--- src/rtl/shift_seq_ctrl.sv ---
// Parallel-in/serial-out shift sequencer: accepts a word on a valid/ready handshake and shifts it out one bit per tick.
// Optional even-parity trailer bit is enabled by defining SHIFT_SEQ_PARITY_EN.
module shift_seq_ctrl #(
    parameter int WIDTH = 4,
    parameter int CNT_W = 3
) (
    input  logic             clk,
    input  logic             rst,
    input  logic             in_valid,
    output logic             in_ready,
    input  logic [WIDTH-1:0] in_data,
    input  logic             in_dir,
    input  logic             tick,
    input  logic             abort,
    output logic             sout,
    output logic             sout_valid,
    output logic             busy,
    output logic             done
);

    localparam logic [1:0] ST_IDLE   = 2'd0;
    localparam logic [1:0] ST_SHIFT  = 2'd1;
    localparam logic [1:0] ST_DONE   = 2'd2;
`ifdef SHIFT_SEQ_PARITY_EN
    localparam logic [1:0] ST_PARITY = 2'd3;
`endif

    localparam logic [CNT_W-1:0] LAST_BIT = CNT_W'(WIDTH - 1);

    logic [1:0]       state_r;
    logic [WIDTH-1:0] shreg_r;
    logic [CNT_W-1:0] bitcnt_r;
    logic             dir_r;
    logic             sout_r;
    logic             sout_valid_r;
    logic [1:0]       after_data_s;
`ifdef SHIFT_SEQ_PARITY_EN
    logic             par_r;

    function automatic logic even_parity(input logic [WIDTH-1:0] word);
        return ^word;
    endfunction
`endif

    // State that follows the last data bit.
    always_comb begin
`ifdef SHIFT_SEQ_PARITY_EN
        after_data_s = ST_PARITY;
`else
        after_data_s = ST_DONE;
`endif
    end

    // Frame sequencing: abort beats tick and handshake; the emitted bit comes from the end the shift moves toward.
    always_ff @(posedge clk) begin
        if (rst) begin
            state_r      <= ST_IDLE;
            shreg_r      <= {WIDTH{1'b0}};
            bitcnt_r     <= {CNT_W{1'b0}};
            dir_r        <= 1'b0;
            sout_r       <= 1'b0;
            sout_valid_r <= 1'b0;
`ifdef SHIFT_SEQ_PARITY_EN
            par_r        <= 1'b0;
`endif
        end else if (abort && (state_r != ST_IDLE)) begin
            state_r      <= ST_IDLE;
            sout_r       <= 1'b0;
            sout_valid_r <= 1'b0;
        end else begin
            case (state_r)
                ST_IDLE: begin
                    sout_valid_r <= 1'b0;
                    if (in_valid && !abort) begin
                        shreg_r  <= in_data;
                        dir_r    <= in_dir;
                        bitcnt_r <= {CNT_W{1'b0}};
`ifdef SHIFT_SEQ_PARITY_EN
                        par_r    <= even_parity(in_data);
`endif
                        state_r  <= ST_SHIFT;
                    end else begin
                        state_r  <= ST_IDLE;
                    end
                end
                ST_SHIFT: begin
                    if (tick) begin
                        sout_r       <= dir_r ? shreg_r[0] : shreg_r[WIDTH-1];
                        sout_valid_r <= 1'b1;
                        shreg_r      <= dir_r ? (shreg_r >> 1) : (shreg_r << 1);
                        bitcnt_r     <= bitcnt_r + CNT_W'(1);
                        if (bitcnt_r == LAST_BIT) begin
                            state_r <= after_data_s;
                        end else begin
                            state_r <= ST_SHIFT;
                        end
                    end else begin
                        sout_valid_r <= 1'b0;
                    end
                end
`ifdef SHIFT_SEQ_PARITY_EN
                ST_PARITY: begin
                    if (tick) begin
                        sout_r       <= par_r;
                        sout_valid_r <= 1'b1;
                        state_r      <= ST_DONE;
                    end else begin
                        sout_valid_r <= 1'b0;
                    end
                end
`endif
                ST_DONE: begin
                    sout_valid_r <= 1'b0;
                    state_r      <= ST_IDLE;
                end
                default: begin
                    sout_valid_r <= 1'b0;
                    state_r      <= ST_IDLE;
                end
            endcase
        end
    end

    assign in_ready   = (state_r == ST_IDLE);
    assign busy       = (state_r != ST_IDLE);
    assign done       = (state_r == ST_DONE);
    assign sout       = sout_r;
    assign sout_valid = sout_valid_r;

endmodule
--- config.mk ---
export PLATFORM = asap7
export DESIGN_NAME = shift_seq_ctrl
export DESIGN_NICKNAME = d
export VERILOG_FILES = /design/src/rtl/shift_seq_ctrl.sv
export SDC_FILE = /design/constraint.sdc
export NUM_CORES = 1
export LEC_CHECK = 0
export CAP_MARGIN = 20
export CORE_ASPECT_RATIO = 1.2
export CORE_MARGIN = 2
export CORE_UTILIZATION = 35
export CORNER = TC
export CTS_BUF_LIST = BUFx16f_ASAP7_75t_R
export DETAILED_ROUTE_END_ITERATION = 12
export DONT_BUFFER_PORTS = 1
export SYNTH_ARGS = -nofsm -noshare
export SYNTH_HDL_FRONTEND = slang
export SYNTH_SLANG_ARGS = --single-unit
export TNS_END_PERCENT = 30
--- constraint.sdc ---
# times in ps, capacitances in fF
create_clock -name clk -period 270 [get_ports clk]
set_input_delay 27 -clock clk [delete_from_list [all_inputs] [get_ports clk]]
set_output_delay 27 -clock clk [all_outputs]
set_load 1 [all_outputs]
==> After elaboration in Yosys (flattened, before gate mapping) <==
Cells that the tools add are included.
{ "totals": {"reg_bits": 12, "latch_bits": 0, "ram_bits": 0, "mem_bits_ro": 0, "input_bits": 10, "out_inout_bits": 5, "mem_count": 0} }
{ "op_classes": {"n_addsub": 1, "multipliers": 0, "n_div": 0, "n_lt_le_gt_ge": 0, "eq_ne": 5, "shift": 0, "mux": 13, "bitwise_logic": 2, "reduce_logical": 11} }
{ "ops": {"columns": ["op", "n"], "rows": [
  ["4-bit 2-to-1 mux", 3],
  ["4-bit one-hot mux with 2 select lines", 1],
  ["3-bit 2-to-1 mux", 2],
  ["3-bit one-hot mux with 2 select lines", 1],
  ["2-bit 2-to-1 mux", 2],
  ["2-bit one-hot mux with 2 select lines", 1],
  ["4-bit AND reduction", 1],
  ["2-bit nonzero test", 2],
  ["3-bit by 1-bit adder with 3-bit output, second input constant", 1],
  ["3-bit by 2-bit == test with 1-bit output, second input constant", 1],
  ["1-bit 2-to-1 mux", 3],
  ["3-bit AND reduction", 1],
  ["3-bit OR reduction", 1],
  ["2-bit by 1-bit == test with 1-bit output, second input constant", 1],
  ["2-bit == test, second input constant", 1],
  ["1-bit logical AND", 2],
  ["2-bit logical NOT", 1],
  ["2-bit by 1-bit inequality test with 1-bit output, second input constant", 1],
  ["2-bit inequality test, second input constant", 1],
  ["1-bit inverter", 2],
  ["2-bit AND reduction", 1],
  ["2-bit OR reduction", 1],
  ["1-bit logical NOT", 1]
]} }

==> Depth between registers and ports, before layout <==
Gate-level depths: netlist of the first run.
{ "logic_depth": {"depth_word": 4, "mapped_depth": 4, "ltp_nobuf": 4} }

==> Worst setup path before layout of the first run <==
OpenSTA, ideal clock, no wires.
{ "synth_timing": {"path_type": "register to register", "start": "register state_r[1]", "end": "register bitcnt_r[2]", "arrival_ps": 207.5, "path_slack_ps": 41.8, "path_stages_with_launch": 5, "n_path_buf": 0, "period_less_slack_ps": 228.2, "cell_sequence": "DFFHQNx1 > INVx4 > OR4x1 > OR5x1 > OAI21x1"} }
{ "synth_via": {"elab_chain_len": 4} }
{ "synth_lines": {"columns": ["element", "line_no", "rtl"], "rows": [
  ["start: declaration", "30", "logic [1:0] state_r;"],
  ["start signal: assignment", "93", "state_r <= after_data_s;"],
  ["branches (longest 4 deep; another with 4-bit AND reduction)", null, null],
  ["end signal: assignment", "59", "bitcnt_r <= {CNT_W{1'b0}};"],
  ["end signal: assignment", "77", "bitcnt_r <= {CNT_W{1'b0}};"],
  ["end signal: assignment", "91", "bitcnt_r <= bitcnt_r + CNT_W'(1);"],
  ["end: declaration", "32", "logic [CNT_W-1:0] bitcnt_r;"]
]} }
Parallel ways; which one is timed is not known.
A chain may end at the register's enable or synchronous reset.

==> Worst setup path in the final report of the first run <==
Ends and elaborated chain as after synthesis.

==> impl_metrics.env, run 1 <==
export IMPL_status="finished clean"
export IMPL_portBuffers=0
export IMPL_hold_viol=0
export IMPL_nets=96
export IMPL_rrSetupSlack_ps=63
export IMPL_yosys_warnings=1
export IMPL_vias=676
export IMPL_critPathTopFamily="simple AND/OR/NAND/NOR gates"
export IMPL_clkPwrFrac_pct=55.3
export IMPL_place_congestion=0.472
export IMPL_clock_skew_ps=0.849
export IMPL_layout_common_cells="13 x INVx1, 12 x DFFHQNx1, 8 x OA211x2"
export IMPL_layout_commonest_cell="INVx1"
export IMPL_drt_iter0_drc=28
export IMPL_rows=20
export IMPL_dieArea_sq_um=85.5
export IMPL_synthDistinctLibCells=24
export IMPL_clkTransAtPathRegs_ps=8
export IMPL_ys_seq_area_share_pct=36.4
export IMPL_max_freq_mhz=4820
export IMPL_period_minus_slack_ps=207
export IMPL_final_antenna_net_count=0
export IMPL_hp_start="rst"
export IMPL_cp_max_fo=4
export IMPL_swShare_pct=20.0
export IMPL_min_path_cells=2
export IMPL_grt_setup_unrepaired="no"
export IMPL_n_antenna_cell=0
export IMPL_wl_um=199
export IMPL_first_global_vias=655
export IMPL_synthTopCellsByArea="DFFHQNx1 36%, OA211x2 9.7%, AND2x2 6.4%, NAND2x1 6.4%, INVx1 5.9%"
export IMPL_dr_pass1_iters=4
export IMPL_post_route_period_util_pct=76.8
export IMPL_io_pins=15
export IMPL_start_util_pct=37.9
export IMPL_final_util_pct=47.0
export IMPL_grt_max_degree=9
export IMPL_r2r_start="state_r[1]"
export IMPL_syn_nets=89
export IMPL_path_cells="INVx4 -> OR4x1 -> OR5x1 -> OAI21x1"
export IMPL_syn_to_final_growth_pct=24.0
export IMPL_clk_path_buf_depth=2
export IMPL_maxSlewHeadroom_pct=77.6
export IMPL_die_x_um=8.78
export IMPL_cp_slowest_cell="DFFHQNx1"
export IMPL_cts_root_buf="BUFx16f"
export IMPL_p_per_area_nw_per_um2=15100
export IMPL_grt_overflow=0
export IMPL_p_leak_nw=10.2
export IMPL_cts_hold_buf=1
export IMPL_regToRegEndpoint="bitcnt_r[2]"
export IMPL_max_stage_delay_ps=61
export IMPL_synth_cells=79
export IMPL_htree_levels=1
export IMPL_max_vdd_ir_drop_mv=7.10
export IMPL_drcViolationCount=0
export IMPL_synth_seq_cells=12
export IMPL_p_sw_uw=36.1
export IMPL_fin_total_pwr_uw=180
export IMPL_grt_use_total_pct=3.03
export IMPL_design_core_area_sq_um=25.4
export IMPL_endpoint_kind="flop"
export IMPL_crit_type="flop to flop"
export IMPL_tightest_slew_ps=71.6
export IMPL_dp_hpwl_um=156
export IMPL_synth_area_leader_cell="DFFHQNx1"
export IMPL_grt_pass1_wl_um=323
export IMPL_wl_per_cell_um=1.60
export IMPL_cts_sinks=12
export IMPL_numCtsBuffers=3
export IMPL_clk_latency_ps=35
export IMPL_cts_setup_buffers=0
export IMPL_setup_violations=0
export IMPL_netlist_area_leader_share_pct=36.4
export IMPL_syn_avg_cell_area_sq_um=0.122
export IMPL_drive_gt1_share_pct=36.9
export IMPL_p_comb_share_pct=11.5
export IMPL_power_internal_uw=144
export IMPL_required_ps=292
export IMPL_hold_path_class="primary input to flop"
export IMPL_p_seq_share_pct=33.2
export IMPL_cts_tree="done"
export IMPL_drv_cap=0
export IMPL_arrival_ps=229
export IMPL_reg2reg_depth=4
export IMPL_die_h_um=9.74
export IMPL_setup_tns_ps=0
export IMPL_cp_start_kind="flop"
export IMPL_cts_resized=0
export IMPL_holdPathEnd="bitcnt_r[1]"
export IMPL_maxSlewViolCount=0
export IMPL_syn_area_sq_um=9.61
export IMPL_viasPerCell=5.45
export IMPL_critPathBufInv=1
==> worst reg2reg max path: stages (launching register included) <==
cell	delay, ps
DFFHQNx1	61
INVx4	13
OR4x1	46
OR5x1	61
OAI21x1	12
==> per-layer routing <==
metal,vias up,wire length (um),GRT usage (%)
M5,0,11,1.78
M7,-,0,0
M6,0,0,0
M2,349,81,6.40
M4,8,25,2.19
M3,38,80,4.77
M1,281,-,-
==> cell type report <==
cell class / count / area, sq um
Fill cell: 143 / 13.5
Multi-Input combinational cell: 50 / 5.26
Sequential cell: 12 / 3.50
Tap cell: 40 / 1.17
Clock buffer: 3 / 0.962
Inverter: 16 / 0.773
Timing Repair Buffer: 3 / 0.248
==> flip-flops by register name (all words and copies together), names as in the netlist <==
signal and cells:
shreg_r 4, bitcnt_r 3, state_r 2, dir_r 1, sout 1, sout_valid 1
==> power groups by stage <==
stage / Clock, mW / Sequential, mW / Combinational [mW]
finish: 0.0998 / 0.0598 / 0.0207
floorplan: 0 / 0.0608 / 0.0182
global route: 0.103 / 0.0600 / 0.0221
detailed placement: 0 / 0.0608 / 0.0201
global placement: 0 / 0.0608 / 0.0202
CTS: 0.100 / 0.0599 / 0.0208
==> cells in the mapped netlist <==
cell      number
INVx1         13
DFFHQNx1      12
OA211x2        8
AND2x2         7
NAND2x1        7
AO21x1         5
OAI21x1        4
AND3x1         2
AOI221x1       2
INVx2          2
NOR2x1         2
OR2x2          2
OR4x1          2
AND4x1         1
AND4x2         1
AO21x2         1
AOI211x1       1
BUFx2          1
INVx4          1
NAND2x2        1
OA21x2         1
OR3x1          1
OR4x2          1
OR5x1          1
==> cell families (layout without fill, tap and decap cells) <==
| family | count (synthesis) | after routing | share of synthesized area (%) |
|---|---|---|---|
| AND/OR/NAND/NOR | 28 | 28 | 27.5 |
| AO/OA/AOI/OAI | 22 | 22 | 27.3 |
| buffers and inverters | 17 | 22 | 8.80 |
| flip-flops | 12 | 12 | 36.4 |
==> worst max-delay path by stage <==
stage	startpoint	to	slack, ps	cells past startpoint
2_1_floorplan	state_r[1]	bitcnt_r[2]	42	4
3_3_place_gp	state_r[1]	bitcnt_r[2]	60	4
3_5_place_dp	state_r[1]	bitcnt_r[2]	58	4
4_1_cts	state_r[1]	bitcnt_r[2]	63	4
5_1_grt	state_r[0]	shreg_r[3]	56	4
6_report	state_r[1]	bitcnt_r[2]	63	4
==> per-stage QoR <==
step	instances	hold slack, ps	cell area [sq um]	setup slack [ps]
6_report	124	0.964	11.9	62.7
5_1_grt	124	1.72	11.9	56.5
4_1_cts	124	1.18	11.9	62.6
3_5_place_dp	120	24.9	10.9	58.0
3_3_place_gp	120	24.4	10.9	60.0
2_1_floorplan	79	41.1	9.61	41.8
Power figures use the tool's default switching activity.
==> run 2, diff against run 1 <==
clock period = 212 ps   (was 270 ps; I/O delays follow)
==> run 2 against run 1 <==
Net effect: die area did not move; clock power rose by 30%; utilization rose by 3.7 points; register-to-register slack got worse by 47 ps; final cell count rose by 8.1%; sequential share of layout area fell by 2.0 points; critical endpoint is now dir_r.
==> impl_metrics.env, run 2 (same netlist as run 1, synthesis figures left out) <==
export IMPL_die_x_um=8.78
export IMPL_final_util_pct=50.6
export IMPL_maxSlewViolCount=0
export IMPL_pre_cts_slack_ps=-2.34
export IMPL_grt_use_total_pct=3.05
export IMPL_use_m2_pct=6.93
export IMPL_post_route_period_util_pct=92.6
export IMPL_drcViolationCount=0
export IMPL_n_antenna_cell=0
export IMPL_viasPerCell=5.58
export IMPL_dr_pass1_iters=2
export IMPL_use_m4_pct=1.86
export IMPL_setup_violations=0
export IMPL_clk_latency_ps=35
export IMPL_tightest_slew_ps=61.4
export IMPL_layout_common_cells="14 x INVx1, 11 x DFFHQNx1, 8 x OA211x2"
export IMPL_hold_viol=0
export IMPL_placed_cells=126
export IMPL_busiest_layer="M2"
export IMPL_numCtsBuffers=3
export IMPL_clk_path_buf_depth=2
export IMPL_status="finished clean"
export IMPL_largest_reg_flops=4
export IMPL_dp_hpwl_um=160
export IMPL_maxSlewHeadroom_pct=80.8
export IMPL_p_per_area_nw_per_um2=18400
export IMPL_cp_start_kind="flop"
export IMPL_die_h_um=9.74
export IMPL_grt_overflow=0
export IMPL_clkTransAtPathRegs_ps=8
export IMPL_arrival_ps=218
export IMPL_required_ps=234
export IMPL_grt_use_m3_pct=4.63
export IMPL_cts_root_buf="BUFx16f"
export IMPL_cp_slowest_cell="DFFHQNx2"
export IMPL_wl_per_cell_um=1.47
export IMPL_rows=20
export IMPL_drive_gt1_share_pct=43.6
export IMPL_clock_skew_ps=0.966
export IMPL_critPathTopFamily="simple AND/OR/NAND/NOR gates"
export IMPL_critPathBufInv=1
export IMPL_io_pins=15
export IMPL_p_leak_nw=11.9
export IMPL_nets=105
export IMPL_wl_um=197
export IMPL_crit_type="flop to flop"
export IMPL_first_global_vias=697
export IMPL_period_minus_slack_ps=196
export IMPL_cp_max_fo=5
export IMPL_max_vdd_ir_drop_mv=7.67
export IMPL_syn_to_final_growth_pct=33.7
export IMPL_reg_top3="shreg_r x4, bitcnt_r x3, state_r x2"
export IMPL_place_congestion=0.478
export IMPL_grt_pass1_wl_um=326
export IMPL_layout_commonest_cell="INVx1"
export IMPL_path_cells="BUFx6f -> NAND2x2 -> OR3x1 -> NAND2x1 -> OA211x2"
export IMPL_stdcell_count=134
export IMPL_max_freq_mhz=5090
export IMPL_dieArea_sq_um=85.5
export IMPL_hold_path_class="primary input to flop"
export IMPL_cts_tree="done"
export IMPL_drt_iter0_drc=36
export IMPL_drv_cap=0
export IMPL_start_util_pct=37.9
export IMPL_htree_levels=1
export IMPL_final_antenna_net_count=0
export IMPL_top_register="shreg_r"
export IMPL_grt_max_degree=9
export IMPL_design_core_area_sq_um=25.4
export IMPL_portBuffers=0
export IMPL_vias=748
export IMPL_endpoint_kind="flop"
export IMPL_max_stage_delay_ps=63
export IMPL_grt_setup_unrepaired="no"
export IMPL_layout_setup_ws_ps=15.7
export IMPL_cts_sinks=12
run 2: layer usage:
| metal | wire length (um) | part of all wire, % |
|---|---|---|
| M5 | 8 | 4.1 |
| M6 | 0 | 0 |
| M7 | 0 | 0 |
| M2 | 84 | 43 |
| M4 | 24 | 12 |
| M3 | 79 | 40 |
run 2: final cells by class:
class | count | area, sq um
Clock inverter | 1 | 0.0437
Clock buffer | 3 | 0.962
Multi-Input combinational cell | 50 | 5.26
Sequential cell | 12 | 3.51
Fill cell | 131 | 12.5
Tap cell | 40 | 1.17
Timing Repair Buffer | 12 | 1.12
Inverter | 16 | 0.773
run 2: worst reg2reg max path, stage by stage (launching register included):
cell and delay [ps]:
DFFHQNx2 63, BUFx6f 24, NAND2x2 11, OR3x1 41, NAND2x1 14, OA211x2 29
run 2: timing repair:
action / 4_1_cts / 5_1_grt
hold buffers: 3 / 0
setup endpoints to repair: 2 / 0
endpoints found under the hold margin: 6 / 0
gates resized for setup: 0 / 0
setup buffers: 1 / 0
run 2: path summary, 6_finish.rpt:
kind / startpoint / slack [ps] / to / cells past startpoint
hold / removal: rst / 3 / state_r[1] / 2
setup / recovery: state_r[1] / 16 / dir_r / 5
hold reg to reg: shreg_r[0] / 62 / shreg_r[0] / 1
setup reg to reg: state_r[1] / 16 / dir_r / 5
run 2: stage by stage:
stage	TNS (ps)	hold slack, ps	total power, mW	instance area, sq um
after detailed placement	-4.07	18.8	0.106	11.5
after global routing	0	3.28	0.243	12.8
after global placement	-0.614	18.6	0.106	11.5
final	0	2.93	0.237	12.8
after CTS	0	2.70	0.238	12.8
after floorplan	-8.12	35.3	0.101	9.62
run 2: power breakdown:
| part | internal (mW) | switching [mW] | leakage (nW) |
|---|---|---|---|
| Combinational | 0.0166 | 0.0140 | 7.65 |
| Sequential | 0.0728 | 0.00334 | 2.72 |
| Clock | 0.0984 | 0.0314 | 1.56 |
==> run 3, diff against run 2 <==
clock period = 170 ps   (was 212 ps; I/O delays follow)
==> run 3 against run 2 <==
Net effect: the flow now finishes with violations (negative hold slack, negative setup slack); global-route usage about the same; clock power increased by 24%; sequential share of layout area decreased by 1.2 points; fmax decreased by 1.5%; critical path depth decreased by 1; via count increased by 2.8%; critical endpoint is now shreg_r[2]; highest routed layer unchanged.
==> impl_metrics.env, run 3 (same netlist as run 1, synthesis figures left out) <==
export IMPL_pre_cts_slack_ps=-44.2
export IMPL_vias=769
export IMPL_r2r_start="state_r[0]"
export IMPL_whs_ps=-23.3
export IMPL_final_util_pct=53.2
export IMPL_setup_tns_ps=-325
export IMPL_hp_start="rst"
export IMPL_final_area_sq_um=13.5
export IMPL_die_x_um=8.78
export IMPL_rows=20
export IMPL_drive_gt1_share_pct=49.5
export IMPL_reg2reg_depth=4
export IMPL_p_leak_nw=13.1
export IMPL_design_core_area_sq_um=25.4
export IMPL_period_minus_slack_ps=199
export IMPL_required_ps=191
export IMPL_nets=112
export IMPL_maxSlewHeadroom_pct=82.5
export IMPL_wl_m2_um=76
export IMPL_hold_viol=6
export IMPL_cts_sinks=12
export IMPL_clk_path_buf_depth=2
export IMPL_regToRegEndpoint="shreg_r[2]"
export IMPL_dr_wl_m4_um=30
export IMPL_n_antenna_cell=0
export IMPL_reg_top3="shreg_r x4, bitcnt_r x3, state_r x2"
export IMPL_violations="negative hold slack, negative setup slack"
export IMPL_crit_type="flop to flop"
export IMPL_post_route_period_util_pct=117
export IMPL_status="complete, but fails checks"
export IMPL_wl_per_cell_um=1.45
export IMPL_final_antenna_net_count=0
export IMPL_clk_latency_ps=35
export IMPL_grt_overflow=0
export IMPL_setup_violations=15
export IMPL_stdcell_count=141
export IMPL_wl_um=205
export IMPL_die_h_um=9.74
export IMPL_htree_levels=1
export IMPL_first_global_vias=746
export IMPL_start_util_pct=37.9
export IMPL_grt_max_degree=10
export IMPL_max_stage_delay_ps=66
export IMPL_arrival_ps=220
export IMPL_syn_to_final_growth_pct=40.4
export IMPL_drcViolationCount=0
export IMPL_cts_hold_buf=2
export IMPL_dieArea_sq_um=85.5
export IMPL_drt_iter0_drc=23
export IMPL_drv_cap=0
export IMPL_grt_use_total_pct=3.07
export IMPL_wl_m3_um=84
export IMPL_dp_hpwl_um=166
export IMPL_cp_start_kind="flop"
export IMPL_path_cells="AND2x2 -> AO21x2 -> OA211x2 -> AOI221x1"
export IMPL_holdPathEnd="shreg_r[0]"
export IMPL_placed_cells=132
export IMPL_dr_pass1_iters=4
export IMPL_p_per_area_nw_per_um2=22100
export IMPL_clock_skew_ps=0.637
export IMPL_maxSlewViolCount=0
export IMPL_largest_reg_flops=4
export IMPL_layout_common_cells="16 x BUFx3, 14 x INVx1, 10 x DFFHQNx1"
export IMPL_max_freq_mhz=5020
export IMPL_grt_pass1_wl_um=327
export IMPL_top_register="shreg_r"
export IMPL_layout_setup_ws_ps=-29.3
export IMPL_tightest_slew_ps=56.1
export IMPL_place_congestion=0.468
export IMPL_rrSetupSlack_ps=-29
export IMPL_clkTransAtPathRegs_ps=9
export IMPL_cts_tree="done"
export IMPL_post_dp_cell_area_sq_um=12.1
export IMPL_max_vdd_ir_drop_mv=11.3
export IMPL_layout_commonest_cell="BUFx3"
export IMPL_cp_slowest_cell="DFFHQNx2"
export IMPL_portBuffers=0
export IMPL_fin_total_pwr_uw=298
export IMPL_cts_root_buf="BUFx16f"
export IMPL_endpoint_kind="flop"
export IMPL_viasPerCell=5.45
export IMPL_cp_max_fo=7
export IMPL_numCtsBuffers=3
export IMPL_min_path_cells=1
export IMPL_io_pins=15
export IMPL_grt_setup_unrepaired="yes"
export IMPL_hold_path_class="primary input to flop"
run 3: cell types whose count changed in the layout (fill, tap and decap cells not counted), sizes merged:
cell	before	now
BUF	15	22
run 3: final cells by class:
class / count / area (sq um)
clock buffers: 3 / 0.962
clock inverters: 1 / 0.0437
fillers: 159 / 11.9
inverters: 16 / 0.773
multi-input cells: 50 / 5.32
flip-flops and latches: 12 / 3.53
well taps: 40 / 1.17
repair buffers: 19 / 1.69
run 3: critical path: cells and delay by family (launching register included):
kind	cells	cell delay (ps)
compound gates	3	91
flops	1	66
simple gates	1	27
run 3: worst max path at each step:
stage,end,slack (ps),depth (start not counted),from
2_1_floorplan,bitcnt_r[2],-41,4,state_r[1]
3_3_place_gp,shreg_r[2],-42,4,state_r[0]
3_5_place_dp,shreg_r[2],-44,4,state_r[0]
4_1_cts,shreg_r[2],-28,4,state_r[0]
5_1_grt,shreg_r[1],-34,4,state_r[0]
6_report,shreg_r[2],-29,4,state_r[0]
run 3: repair_timing:
item	4_1_cts	5_1_grt
hold endpoints to repair	8	5
gates resized for setup	0	0
pin swaps	6	0
setup endpoints to repair	15	15
setup buffers	3	0
run 3: layer usage:
metal,up-vias,global-route usage (%),share of wire (%)
M7,-,0,0
M6,0,0,0
M5,0,2.25,6.3
M4,9,2.24,15
M3,45,5.26,41
M2,401,5.58,37
M1,314,-,-
run 3: report_power, final:
part / leakage, nW / switching, mW / internal (mW) / total [mW]
clock network: 1.56 / 0.0385 / 0.123 / 0.161
logic: 8.80 / 0.0181 / 0.0242 / 0.0422
registers: 2.77 / 0.00391 / 0.0909 / 0.0948
total: 13.1 / 0.0605 / 0.238 / 0.298
